[src/rtl/fifo_rd_stream_adapter.sv]
// Read-side stream adapter for the async FIFO: credit-limited prefetch into a skid buffer.
// Optional transfer counter enabled by defining FIFO_RD_STREAM_ADAPTER_XFER_CNT_EN.
module fifo_rd_stream_adapter #(
  parameter int BITWIDTH  = 32,
  parameter int BUF_DEPTH = 2
) (
  input  logic                       CLK,
  input  logic                       RST,
  input  logic                       FIFO_EMPTY,
  output logic                       FIFO_R_EN,
  input  logic [BITWIDTH-1:0]        FIFO_DATA,
  input  logic                       FIFO_DATA_VALID,
  output logic [BITWIDTH-1:0]        M_DATA,
  output logic                       M_VALID,
  input  logic                       M_READY,
  output logic [$clog2(BUF_DEPTH):0] OCCUPANCY,
  output logic                       ERR_STRAY
`ifdef FIFO_RD_STREAM_ADAPTER_XFER_CNT_EN
  ,
  output logic [31:0]                XFER_CNT
`endif
);

  localparam int PTR_W = $clog2(BUF_DEPTH);
  localparam int OCC_W = PTR_W + 1;

  logic [BITWIDTH-1:0] mem_q [BUF_DEPTH];
  logic [PTR_W-1:0]    rd_ptr_q, rd_ptr_d;
  logic [PTR_W-1:0]    wr_ptr_q, wr_ptr_d;
  logic [OCC_W-1:0]    occ_q, occ_d;
  logic                inflight_q, inflight_d;
  logic                err_q, err_d;
  logic                pop, push;
  logic [OCC_W:0]      committed;

  assign M_VALID   = (occ_q != '0);
  assign M_DATA    = mem_q[rd_ptr_q];
  assign OCCUPANCY = occ_q;
  assign ERR_STRAY = err_q;

  // Credit counts words already buffered plus the one in flight, minus the word
  // leaving this cycle; that M_READY term is what lets depth 2 run at full rate.
  always_comb begin
    pop        = M_VALID && M_READY;
    push       = FIFO_DATA_VALID && inflight_q;
    committed  = {1'b0, occ_q} + {{OCC_W{1'b0}}, inflight_q} - {{OCC_W{1'b0}}, pop};
    FIFO_R_EN  = !RST && !FIFO_EMPTY && (committed < (OCC_W+1)'(BUF_DEPTH));
    inflight_d = FIFO_R_EN;
    rd_ptr_d   = pop  ? rd_ptr_q + PTR_W'(1) : rd_ptr_q;
    wr_ptr_d   = push ? wr_ptr_q + PTR_W'(1) : wr_ptr_q;
    occ_d      = occ_q + OCC_W'(push) - OCC_W'(pop);
    err_d      = err_q || (FIFO_DATA_VALID && !inflight_q);
  end

  always_ff @(posedge CLK) begin
    if (RST) begin
      rd_ptr_q   <= '0;
      wr_ptr_q   <= '0;
      occ_q      <= '0;
      inflight_q <= 1'b0;
      err_q      <= 1'b0;
      for (int i = 0; i < BUF_DEPTH; i++) mem_q[i] <= '0;
    end else begin
      rd_ptr_q   <= rd_ptr_d;
      wr_ptr_q   <= wr_ptr_d;
      occ_q      <= occ_d;
      inflight_q <= inflight_d;
      err_q      <= err_d;
      if (push) mem_q[wr_ptr_q] <= FIFO_DATA;
    end
  end

`ifdef FIFO_RD_STREAM_ADAPTER_XFER_CNT_EN
  logic [31:0] xfer_cnt_q, xfer_cnt_d;

  assign xfer_cnt_d = xfer_cnt_q + 32'(pop);
  assign XFER_CNT   = xfer_cnt_q;

  always_ff @(posedge CLK) begin
    if (RST) xfer_cnt_q <= '0;
    else     xfer_cnt_q <= xfer_cnt_d;
  end
`endif

endmodule

[config.mk]
export PLATFORM = asap7
export DESIGN_NAME = fifo_rd_stream_adapter
export DESIGN_NICKNAME = d
export VERILOG_FILES = /design/src/rtl/fifo_rd_stream_adapter.sv
export SDC_FILE = /design/constraint.sdc
export NUM_CORES = 1
export LEC_CHECK = 0
export BUFFER_PORTS_ARGS = -buffer_cell BUFx4_ASAP7_75t_R
export CAP_MARGIN = 20
export CORE_MARGIN = 1.2
export CORE_UTILIZATION = 50
export CORNER = TC
export DETAILED_ROUTE_END_ITERATION = 16
export GPL_ROUTABILITY_DRIVEN = 0
export PLACE_DENSITY = 0.83
export RECOVER_POWER = 25
export SYNTH_ARGS = -nofsm -noshare
export SYNTH_HDL_FRONTEND = slang
export SYNTH_SLANG_ARGS = --single-unit
[constraint.sdc]
# times in ps, capacitances in fF
create_clock -name CLK -period 290 [get_ports CLK]
set_clock_uncertainty 10 [all_clocks]
set_input_delay 58 -clock CLK [delete_from_list [all_inputs] [get_ports CLK]]
set_output_delay 58 -clock CLK [all_outputs]
set_load 2 [all_outputs]
# Word-level counts from Yosys, hierarchy flattened
# Memories as Yosys holds them, arrays and structs flattened. A register that Yosys moved wholly into a read port is not among the register bits.
# Cells that the tools add are included.
[totals]
reg_bits = 6
word_cells = 34
ram_bits = 64
out_inout_bits = 37
mem_count = 1
[op_classes]
n_addsub = 6
reduce_logical = 11
n_mux = 10
magnitude_cmp = 1
[mem_list]
columns = ["name", "words", "width", "rd", "rd_clocked_by_memory_dff", "write_ports", "line", "source"]
rows = [
  ["mem_q", 2, 32, 1, 1, 2, "27", "logic [BITWIDTH-1:0] mem_q [BUF_DEPTH];"],
]
[ops]
columns = ["cell", "count"]
rows = [
  ["$mux 32", 1],
  ["$reduce_or 32->1", 1],
  ["$mux 1", 9],
  ["$logic_and 1x1->1", 5],
  ["$add 2x1->3", 1],
  ["$logic_not 1->1", 3],
  ["$lt 3x2->1 const B", 1],
  ["$sub 3x1->3", 1],
  ["$add 1x1->1 const B", 2],
  ["$add 2x1->2", 1],
  ["$reduce_bool 2->1", 1],
  ["$sub 2x1->2", 1],
  ["$logic_or 1x1->1", 1],
]

# Logic depth before layout (Yosys ltp)
# Gate-level depths: netlist of the first run.
[depth]
word_depth = 6
ltp_mapped = 6
mapped_depth_nobuf = 4

# Least setup slack after synthesis of the first run
# OpenSTA, ideal clock, no wires.
[synth_path]
path_type = "register -> output"
startpoint = "reg with a tool-made name"
endpoint = "out M_DATA[0]"
arrival_time_ps = 159.8
path_slack_ps = 62.2
n_path_buf = 2
required_time_ps = 222.0
stages_incl_launch_ff = 5
cell_sequence = "DFFHQNx1 > BUFx2 > BUFx2 > NAND2x1 > OA21x2"
[synth_rtl]
columns = ["item", "line", "source"]
rows = [
  ["end, declared", "13", "output logic [BITWIDTH-1:0] M_DATA,"],
]

==> results.json, run 1 <==
{
  "worstPathRequired_ps": 222,
  "reg2reg_to": "mem_q[0][30]$_SDFFCE_PN0P_",
  "final_antenna_net_count": 0,
  "avgSynthCellArea_um2": 0.132,
  "reg2reg_setup_slack_ps": -6,
  "tritoncts": "done",
  "postCtsHoldBufs": 0,
  "yosys.area.top_type": "DFFHQNx1",
  "drcViolationCount": 0,
  "fin_util": 0.615,
  "timing.fmax_ghz": 3.22,
  "synth_area_um2": 46.8,
  "relSlewSlack": 0.275,
  "path_buf_inv": 2,
  "wl_per_cell_um": 1.58,
  "min_period_over_period": 1.07,
  "start_util": 0.516,
  "cp_slowest_cell": "DFFHQNx2",
  "clock_path_buffers": 2,
  "gr-usage-all-layers": 0.0682,
  "path_class": "register to output pin",
  "p_sw_w": 0.000150,
  "hpwl_um": 519,
  "slew_violations": 0,
  "hold_ws_ps": 8.53,
  "placed_cells_incl_taps": 477,
  "startpoint_type": "register",
  "worstMarginPinSlew_ps": 232,
  "cp.arrival_ps": 243,
  "first_global_vias": 3089,
  "max_stage_delay_ps": 75,
  "critical_path.top_delay_family": "flip-flops",
  "post-route-min-period_ps": 311,
  "routed_wl_um": 785,
  "cp.depth": 4,
  "violations": "negative setup slack",
  "synth.area.top_cells": "DFFHQNx1 (44%), NAND2x1 (19%), OA211x2 (16%), OA21x2 (7.6%), INVx1 (3.6%)",
  "p_int_w": 0.000420,
  "synth_top_area_share": 0.442,
  "grt_max_degree": 72,
  "vias": 3193,
  "comb_power_share": 0.175,
  "die_area_um2": 146,
  "timing.max_cap.violations": 0,
  "synth_cell_type_count": 20,
  "outcome": "finished with violations",
  "crit_chain": "BUFx12f -> NAND2x1 -> OA21x2 -> BUFx4",
  "setup_tns_ps": -625,
  "cts_buffers": 9,
  "cts_root_buffer": "BUFx2",
  "crit_end": "M_DATA[9]",
  "setup_viol": 48,
  "leakage_nw": 55.6,
  "clkPwrFrac": 0.283,
  "cts_max_level": 3,
  "yosysWarnings": 1,
  "critical_path.max_fanout": 40,
  "core_um2": 90.8,
  "crit_path_end_kind": "output pin",
  "portBuffers": 73,
  "grt_setup_unrepaired": "yes",
  "nets": 458,
  "drive_above_1_share": 0.477,
  "grt_pass1_wl_um": 1350,
  "r2r_start": "inflight_q$_SDFF_PP0_",
  "clkTransAtPathRegs_ps": 35,
  "power_w": 0.000570,
  "die_width_um": 12.1,
  "power.density_nw_per_um2": 10200,
  "hold_viol": 0,
  "clock_latency_ps": 63,
  "p_seq_frac": 0.542,
  "switching_share": 0.263,
  "syn2layout_area_growth_pct": 19.4,
  "grt-ovfl-total": 0,
  "worst_slack_ps": -20.7,
  "n_antenna_cell": 0,
  "syn_inst": 356,
  "yosysSeqAreaShare": 0.442,
  "synth-seq-cells": 71,
  "drt_first_iter_violations": 104,
  "syn_nets": 393,
  "reg2reg_depth": 4,
  "hold_class": "primary input to register",
  "io_pins": 74,
  "final_cells": 496,
  "rows": 35,
  "first_pass_iters": 3,
  "viasPerCell": 6.44,
  "die_h_um": 12.1,
  "peakVddDrop_v": 0.00310,
  "clock-sinks": 71
}
-- per-layer routing --
metal	share of wire	track usage	wire length [um]
M4	0.11	0.0312	84
M3	0.44	0.124	344
M5	0.051	0.0308	40
M7	0	0	0
M2	0.40	0.151	315
M6	0	0	0
-- area by class of cell --
cell class,count,area (um2)
Fill cell,499,34.9
Sequential cell,71,20.7
Tap cell,70,2.04
Inverter,40,1.76
Timing Repair Buffer,82,8.51
Clock inverter,5,0.365
Clock buffer,11,0.977
Multi-Input combinational cell,217,21.5
-- registers in the layout, summed over array words and instances, names as in the netlist, named ones only --
signal,cells
mem_q,64
OCCUPANCY,2
ERR_STRAY,1
inflight_q,1
rd_ptr_q,1
wr_ptr_q,1
-- worst min path at each step --
stage | from | endpoint | slack (ps) | cells past startpoint
after floorplan | FIFO_EMPTY | inflight_q$_SDFF_PP0_ | 58 | 2
after global placement | rd_ptr_q$_SDFFE_PP0P_ | register | 62 | 2
after detailed placement | rd_ptr_q$_SDFFE_PP0P_ | register | 60 | 2
after CTS | FIFO_EMPTY | inflight_q$_SDFF_PP0_ | 6 | 3
after global routing | FIFO_EMPTY | inflight_q$_SDFF_PP0_ | 3 | 3
final | FIFO_EMPTY | inflight_q$_SDFF_PP0_ | 9 | 3
-- Yosys cell counts (all sizes together) --
| library cell | number |
|---|---|
| OA21 | 35 |
| XOR2 | 1 |
| AND2 | 2 |
| INV | 40 |
| AND4 | 1 |
| AO21 | 3 |
| BUF | 28 |
| NAND2 | 101 |
| AOI21 | 1 |
| AO22 | 1 |
| OA211 | 64 |
| DFFHQN | 71 |
| OR3 | 3 |
| AND3 | 4 |
| OR2 | 1 |
-- worst reg2reg max path, stage by stage, from the launching register on --
cell and delay, ps:
DFFHQNx1 70, OR3x1 34, BUFx3 55, NAND2x1 80, OA211x2 32
-- placed cells by master (no fill, tap or decap), types with 2 or more instances in the layout --
| cell type | Yosys | final |
|---|---|---|
| BUFx4f | 1 | 2 |
| INVx3 | 0 | 5 |
| BUFx3 | 6 | 4 |
| AND3x1 | 4 | 4 |
| BUFx2 | 15 | 11 |
| OA211x2 | 64 | 64 |
| NAND2x1 | 101 | 101 |
| INVx1 | 39 | 39 |
| OR3x1 | 3 | 3 |
| DFFHQNx1 | 71 | 70 |
| AO21x1 | 3 | 3 |
| OA21x2 | 35 | 35 |
| AND2x2 | 2 | 2 |
| BUFx4 | 0 | 72 |
| BUFx6f | 4 | 2 |
-- power by group through the flow --
stage                     sequential [W]  combinational, W  clock (W)
final                           0.000309         0.0000997   0.000161
after global routing            0.000310          0.000105   0.000172
after CTS                       0.000309          0.000100   0.000163
after detailed placement        0.000322         0.0000988          0
after global placement          0.000322         0.0000983          0
after floorplan                 0.000322         0.0000624          0
-- repair_timing --
action,in CTS,in global routing
pin swaps,1,3
setup buffers,1,2
resized for setup,6,1
endpoints found under the setup margin,33,33
-- stage by stage --
| step | worst slack (ps) | cell area (um2) |
|---|---|---|
| after floorplan | 62.2 | 46.8 |
| after global placement | 34.1 | 54.4 |
| after detailed placement | 33.3 | 54.4 |
| after CTS | -20.2 | 56.0 |
| after global routing | -30.1 | 55.9 |
| final | -20.7 | 55.9 |
-- cells by family (layout without fill, tap and decap cells) --
kind of cell    count (synthesis)  count (layout)  synth area share
buf+inv                        68             138            0.0984
simple gates                  112             112             0.210
compound gates                104             104             0.247
flops                          71              71             0.442
xor+xnor                        1               1           0.00342
(Power assumes the default switching activity.)
==> run 2: changes to the inputs <==
- BUFFER_PORTS_ARGS: -buffer_cell BUFx4_ASAP7_75t_R -> -buffer_cell BUFx2_ASAP7_75t_R
- CELL_PAD_IN_SITES_DETAIL_PLACEMENT: default -> 1
- CELL_PAD_IN_SITES_GLOBAL_PLACEMENT: default -> 2
- CORE_UTILIZATION: 50 -> 36
- PLACE_DENSITY: 0.83 -> 0.9
==> run 2 against run 1 <==
Net effect:
- the run still ends with negative setup slack unresolved
- wire length rose by 22%
- sequential cell count stayed put
- via count increased by 4.5%
- final cell count up 4.4%
- worst hold slack got worse by 2.1 ps
- clock power is 30% higher
- non-clock buffer count is 10 higher
- total power increased by 9.9%
- sequential power barely moved
- global-route usage fell by 1.1 points
- utilization shrank 15 points
- largest cell class unchanged
- largest power group unchanged
- highest routed layer unchanged
==> results.json, run 2 (same netlist as run 1, synthesis figures left out) <==
{
  "outcome": "finished with violations",
  "violations": "negative setup slack",
  "worstPathRequired_ps": 222,
  "core_um2": 126,
  "r2r_start": "inflight_q$_SDFF_PP0_",
  "final_common_cell": "NAND2x1",
  "postCtsHoldBufs": 0,
  "min_period_over_period": 1.06,
  "pre_cts_ws_ps": 35.1,
  "wl_per_cell_um": 1.85,
  "power.density_nw_per_um2": 10700,
  "dr_wl_m3_um": 431,
  "n_fill_cell": 815,
  "clock-sinks": 71,
  "top_layer_used": "M5",
  "worstMarginPinSlew_ps": 156,
  "reg2reg_depth": 4,
  "die_width_um": 13.8,
  "cp_slowest_cell": "DFFHQNx2",
  "clock_path_buffers": 2,
  "cp.arrival_ps": 239,
  "clock_latency_ps": 62,
  "hp-start": "FIFO_EMPTY",
  "final_antenna_net_count": 0,
  "portBuffers": 73,
  "crit_chain": "BUFx12f -> BUFx12f -> NAND2x2 -> OA21x2 -> BUFx3",
  "cts_buffers": 9,
  "slew_violations": 0,
  "fin_util": 0.467,
  "drcViolationCount": 0,
  "n_antenna_cell": 0,
  "critical_path.top_delay_family": "buffers and inverters",
  "post-route-min-period_ps": 307,
  "hold_class": "primary input to register",
  "timing.fmax_ghz": 3.25,
  "crit_path_end_kind": "output pin",
  "die_area_um2": 191,
  "grt_max_degree": 65,
  "start_util": 0.373,
  "largest_register_ffs": 64,
  "hpwl_um": 598,
  "critical_path.max_fanout": 8,
  "hold_viol": 0,
  "drive_above_1_share": 0.530,
  "grt-ovfl-total": 0,
  "cpMostUsedCell": "BUFx12f",
  "syn2layout_area_growth_pct": 25.3,
  "path_class": "register to output pin",
  "nets": 468,
  "cts_max_level": 3,
  "cts_root_buffer": "BUFx4",
  "gr-usage-all-layers": 0.0575,
  "relSlewSlack": 0.513,
  "worst_slack_ps": -17.3,
  "grt_setup_unrepaired": "yes",
  "routed_wl_um": 956,
  "setup_viol": 32,
  "rows": 41,
  "first_global_vias": 3251,
  "vias": 3338,
  "timing.max_cap.violations": 0,
  "grt_pass1_wl_um": 1450,
  "io_pins": 74,
  "drt_first_iter_violations": 47,
  "path_buf_inv": 3,
  "startpoint_type": "register",
  "setup_tns_ps": -412,
  "reg2reg_setup_slack_ps": 24,
  "m4_length_um": 70,
  "die_h_um": 13.8,
  "wl_m2_um": 413,
  "tritoncts": "done",
  "peakVddDrop_v": 0.00315,
  "first_pass_iters": 3,
  "hold-path-endpoint": "inflight_q$_SDFF_PP0_",
  "regMostFlops": "mem_q",
  "whs_path_depth": 3,
  "reg2reg_to": "mem_q[0][11]$_SDFFCE_PN0P_",
  "clkTransAtPathRegs_ps": 23,
  "final_cell_mix": "NAND2x1 (84), DFFHQNx1 (70), OA211x2 (64), BUFx2 (58), INVx1 (38)",
  "leakage_nw": 61.8,
  "max_stage_delay_ps": 66,
  "viasPerCell": 6.44
}
[run 2: changes by cell type in the layout (fill, tap and decap cells not counted), sizes merged]
cell  before  now
BUF       93  107
INV       45   41
[run 2: how the worst max path moves through the flow]
stage	startpoint	to	slack, ps	cells after the start
finish	register	M_DATA[11]	-17	5
global route	register	M_DATA[29]	-25	5
CTS	register	M_DATA[11]	-16	4
detailed placement	FIFO_DATA_VALID	mem_q[1][17]$_SDFFCE_PN0P_	35	6
global placement	FIFO_DATA_VALID	mem_q[1][13]$_SDFFCE_PN0P_	40	6
floorplan	register	M_DATA[0]	62	4
[run 2: cell type report]
class,instances,area [um2],share of cell area
Clock inverter,1,0.0729,0.00124
Inverter,40,1.78,0.0303
Multi-Input combinational cell,217,22.5,0.384
Tap cell,82,2.39,0.0407
Timing Repair Buffer,92,9.42,0.160
Sequential cell,71,20.7,0.353
Clock buffer,15,1.79,0.0306
[run 2: power breakdown]
group          switching [W]  internal, W
combinational      0.0000439    0.0000607
sequential        0.00000936     0.000302
clock              0.0000973     0.000113
total               0.000151     0.000476
[run 2: through the flow]
step                hold slack (ps)  std cells  cell area [um2]  power [W]
floorplan                      57.6        356             46.8   0.000384
global placement               60.2        491             52.7   0.000410
detailed placement             60.2        491             52.7   0.000411
CTS                            4.15        509             55.0   0.000615
global route                   3.22        518             58.7   0.000646
finish                         6.43        518             58.7   0.000627
[run 2: repair_timing]
action / CTS / global route
gates resized for setup: 9 / 66
pin swaps: 3 / 2
setup endpoints to repair: 33 / 33
cloned: 0 / 6
setup buffers: 2 / 3
[run 2: tightest hold or removal path, stage by stage]
cell	delay [ps]
BUFx2	13
INVx1	7
AND3x1	15
[run 2: metal layers]
metal	global-route usage	up-vias
M6	0	0
M7	0	-
M2	0.122	1788
M1	-	1331
M5	0.0247	0
M3	0.111	169
M4	0.0263	50
==> run 3: changes to the inputs <==
- CORE_MARGIN: 1.2 -> default
==> run 3 against run 2 <==
Net effect:
- the flow still finishes with violations (negative setup slack)
- sequential power is essentially flat
- clock power shrank 6%
- sequential cell count is the same
- total power shrank 2.9%
- die area shrank 5.7%
- maximum frequency shrank 1.5%
- global-route usage grew 0.58 points
- utilization shrank 0.89 points
- critical path depth is the same
- clock-buffer cell count shrank 2
- largest cell class unchanged
==> results.json, run 3 (same netlist as run 1, synthesis figures left out) <==
{
  "die_h_um": 13.4,
  "power_w": 0.000608,
  "leakage_nw": 59.1,
  "tritoncts": "done",
  "relSlewSlack": 0.235,
  "clock_latency_ps": 63,
  "grt-ovfl-total": 0,
  "max_stage_delay_ps": 70,
  "rows": 41,
  "regMostFlops": "mem_q",
  "placed_cells_incl_taps": 490,
  "postCtsHoldBufs": 0,
  "cpMostUsedCell": "BUFx6f",
  "final_cell_mix": "NAND2x1 (90), DFFHQNx1 (70), OA211x2 (64), BUFx2 (63), INVx1 (38)",
  "setup_viol": 46,
  "cts_root_buffer": "BUFx4",
  "min_period_over_period": 1.08,
  "hold_ws_ps": 5.61,
  "violations": "negative setup slack",
  "cp_slowest_cell": "DFFHQNx2",
  "first_pass_iters": 2,
  "first_global_vias": 3254,
  "drcViolationCount": 0,
  "clock-sinks": 71,
  "cts_max_level": 3,
  "die_width_um": 13.4,
  "grt_pass1_wl_um": 1440,
  "hold_class": "primary input to register",
  "critical_path.max_fanout": 10,
  "clkPwrFrac": 0.324,
  "hold_viol": 0,
  "startpoint_type": "register",
  "r2r_start": "inflight_q$_SDFF_PP0_",
  "slew_violations": 0,
  "io_pins": 74,
  "nets": 470,
  "vias": 3300,
  "peakVddDrop_v": 0.00366,
  "path_class": "register to output pin",
  "p_sw_w": 0.000152,
  "grt_max_degree": 66,
  "setup_tns_ps": -632,
  "start_util": 0.373,
  "cts_buffers": 9,
  "outcome": "finished with violations",
  "cp.arrival_ps": 244,
  "core_um2": 126,
  "n_fill_cell": 822,
  "syn2layout_area_growth_pct": 22.9,
  "post-route-min-period_ps": 312,
  "gr-usage-all-layers": 0.0633,
  "wl_per_cell_um": 1.84,
  "hpwl_um": 578,
  "drive_above_1_share": 0.517,
  "worst_slack_ps": -22.1,
  "largest_register_ffs": 64,
  "worstMarginPinSlew_ps": 245,
  "regArea_um2": 20.7,
  "worstPathRequired_ps": 222,
  "timing.max_cap.violations": 0,
  "timing.fmax_ghz": 3.20,
  "power.density_nw_per_um2": 10600,
  "routed_wl_um": 953,
  "hp-start": "FIFO_EMPTY",
  "multi_input_area_um2": 22.2,
  "final_antenna_net_count": 0,
  "clkTransAtPathRegs_ps": 22,
  "n_antenna_cell": 0,
  "p_seq_frac": 0.511,
  "crit_path_end_kind": "output pin",
  "p_int_w": 0.000456,
  "comb_power_share": 0.164,
  "portBuffers": 73,
  "final_common_cell": "NAND2x1",
  "viasPerCell": 6.36,
  "drt_first_iter_violations": 49,
  "grt_setup_unrepaired": "yes",
  "die_area_um2": 180,
  "switching_share": 0.250,
  "clock_path_buffers": 2,
  "crit_chain": "BUFx6f -> BUFx16f -> NAND2x2 -> OA21x2 -> BUFx6f",
  "final_cells": 519
}
-- run 3: cell types whose count changed in the layout (fill, tap and decap cells not counted), moves of 2 or more --
cell	before	now
NAND2x1	84	90
NAND2x2	17	11
BUFx2	58	63
BUFx6f	17	12
BUFx10	5	2
BUFx3	11	13
-- run 3: final cells by class --
| cell class | count | share of cell area |
|---|---|---|
| clock buffer | 13 | 0.0263 |
| clock inverter | 2 | 0.00253 |
| inverter | 40 | 0.0309 |
| multi-input combinational | 217 | 0.385 |
| sequential | 71 | 0.360 |
| tap | 82 | 0.0415 |
| timing repair buffer | 94 | 0.154 |
-- run 3: worst paths after layout --
check / end / slack [ps] / cells past startpoint
setup / recovery: M_DATA[13] / -22 / 5
hold / removal: inflight_q$_SDFF_PP0_ / 6 / 3
setup reg to reg: mem_q[1][6]$_SDFFCE_PN0P_ / -8 / 4
hold reg to reg: register / 62 / 2
-- run 3: power by group through the flow --
stage          sequential, W  clock (W)  combinational [W]
6_report            0.000311   0.000197           0.000100
5_1_grt             0.000312   0.000210           0.000105
4_1_cts             0.000310   0.000200          0.0000900
3_5_place_dp        0.000322          0          0.0000882
3_3_place_gp        0.000322          0          0.0000874
2_1_floorplan       0.000322          0          0.0000624
-- run 3: per-layer routing --
metal	vias to the layer above	GRT usage	wire length, um
M5	0	0.0345	48
M6	0	0	0
M2	1749	0.131	388
M7	-	0	0
M3	168	0.122	446
M1	1334	-	-
M4	49	0.0254	69
-- run 3: what timing repair did --
item | in CTS | in global routing
setup buffers | 4 | 4
pin swaps | 2 | 3
resized for setup | 7 | 47
gates cloned | 0 | 6
endpoints found under the setup margin | 33 | 34
-- run 3: metrics by stage --
step                      instance area, um2  setup WS [ps]  utilization
after detailed placement                52.7           38.9        0.420
after global routing                    57.6          -31.5        0.459
after global placement                  52.7           40.8        0.420
after floorplan                         46.8           62.2            -
after CTS                               55.0          -19.1        0.438
final                                   57.6          -22.1        0.459
-- run 3: worst max-delay path, delay by kind of cell, from the launching register on --
family / cells / cell delay (ps)
simple gates: 1 / 16
compound gates: 1 / 24
buf+inv: 3 / 65
flops: 1 / 70
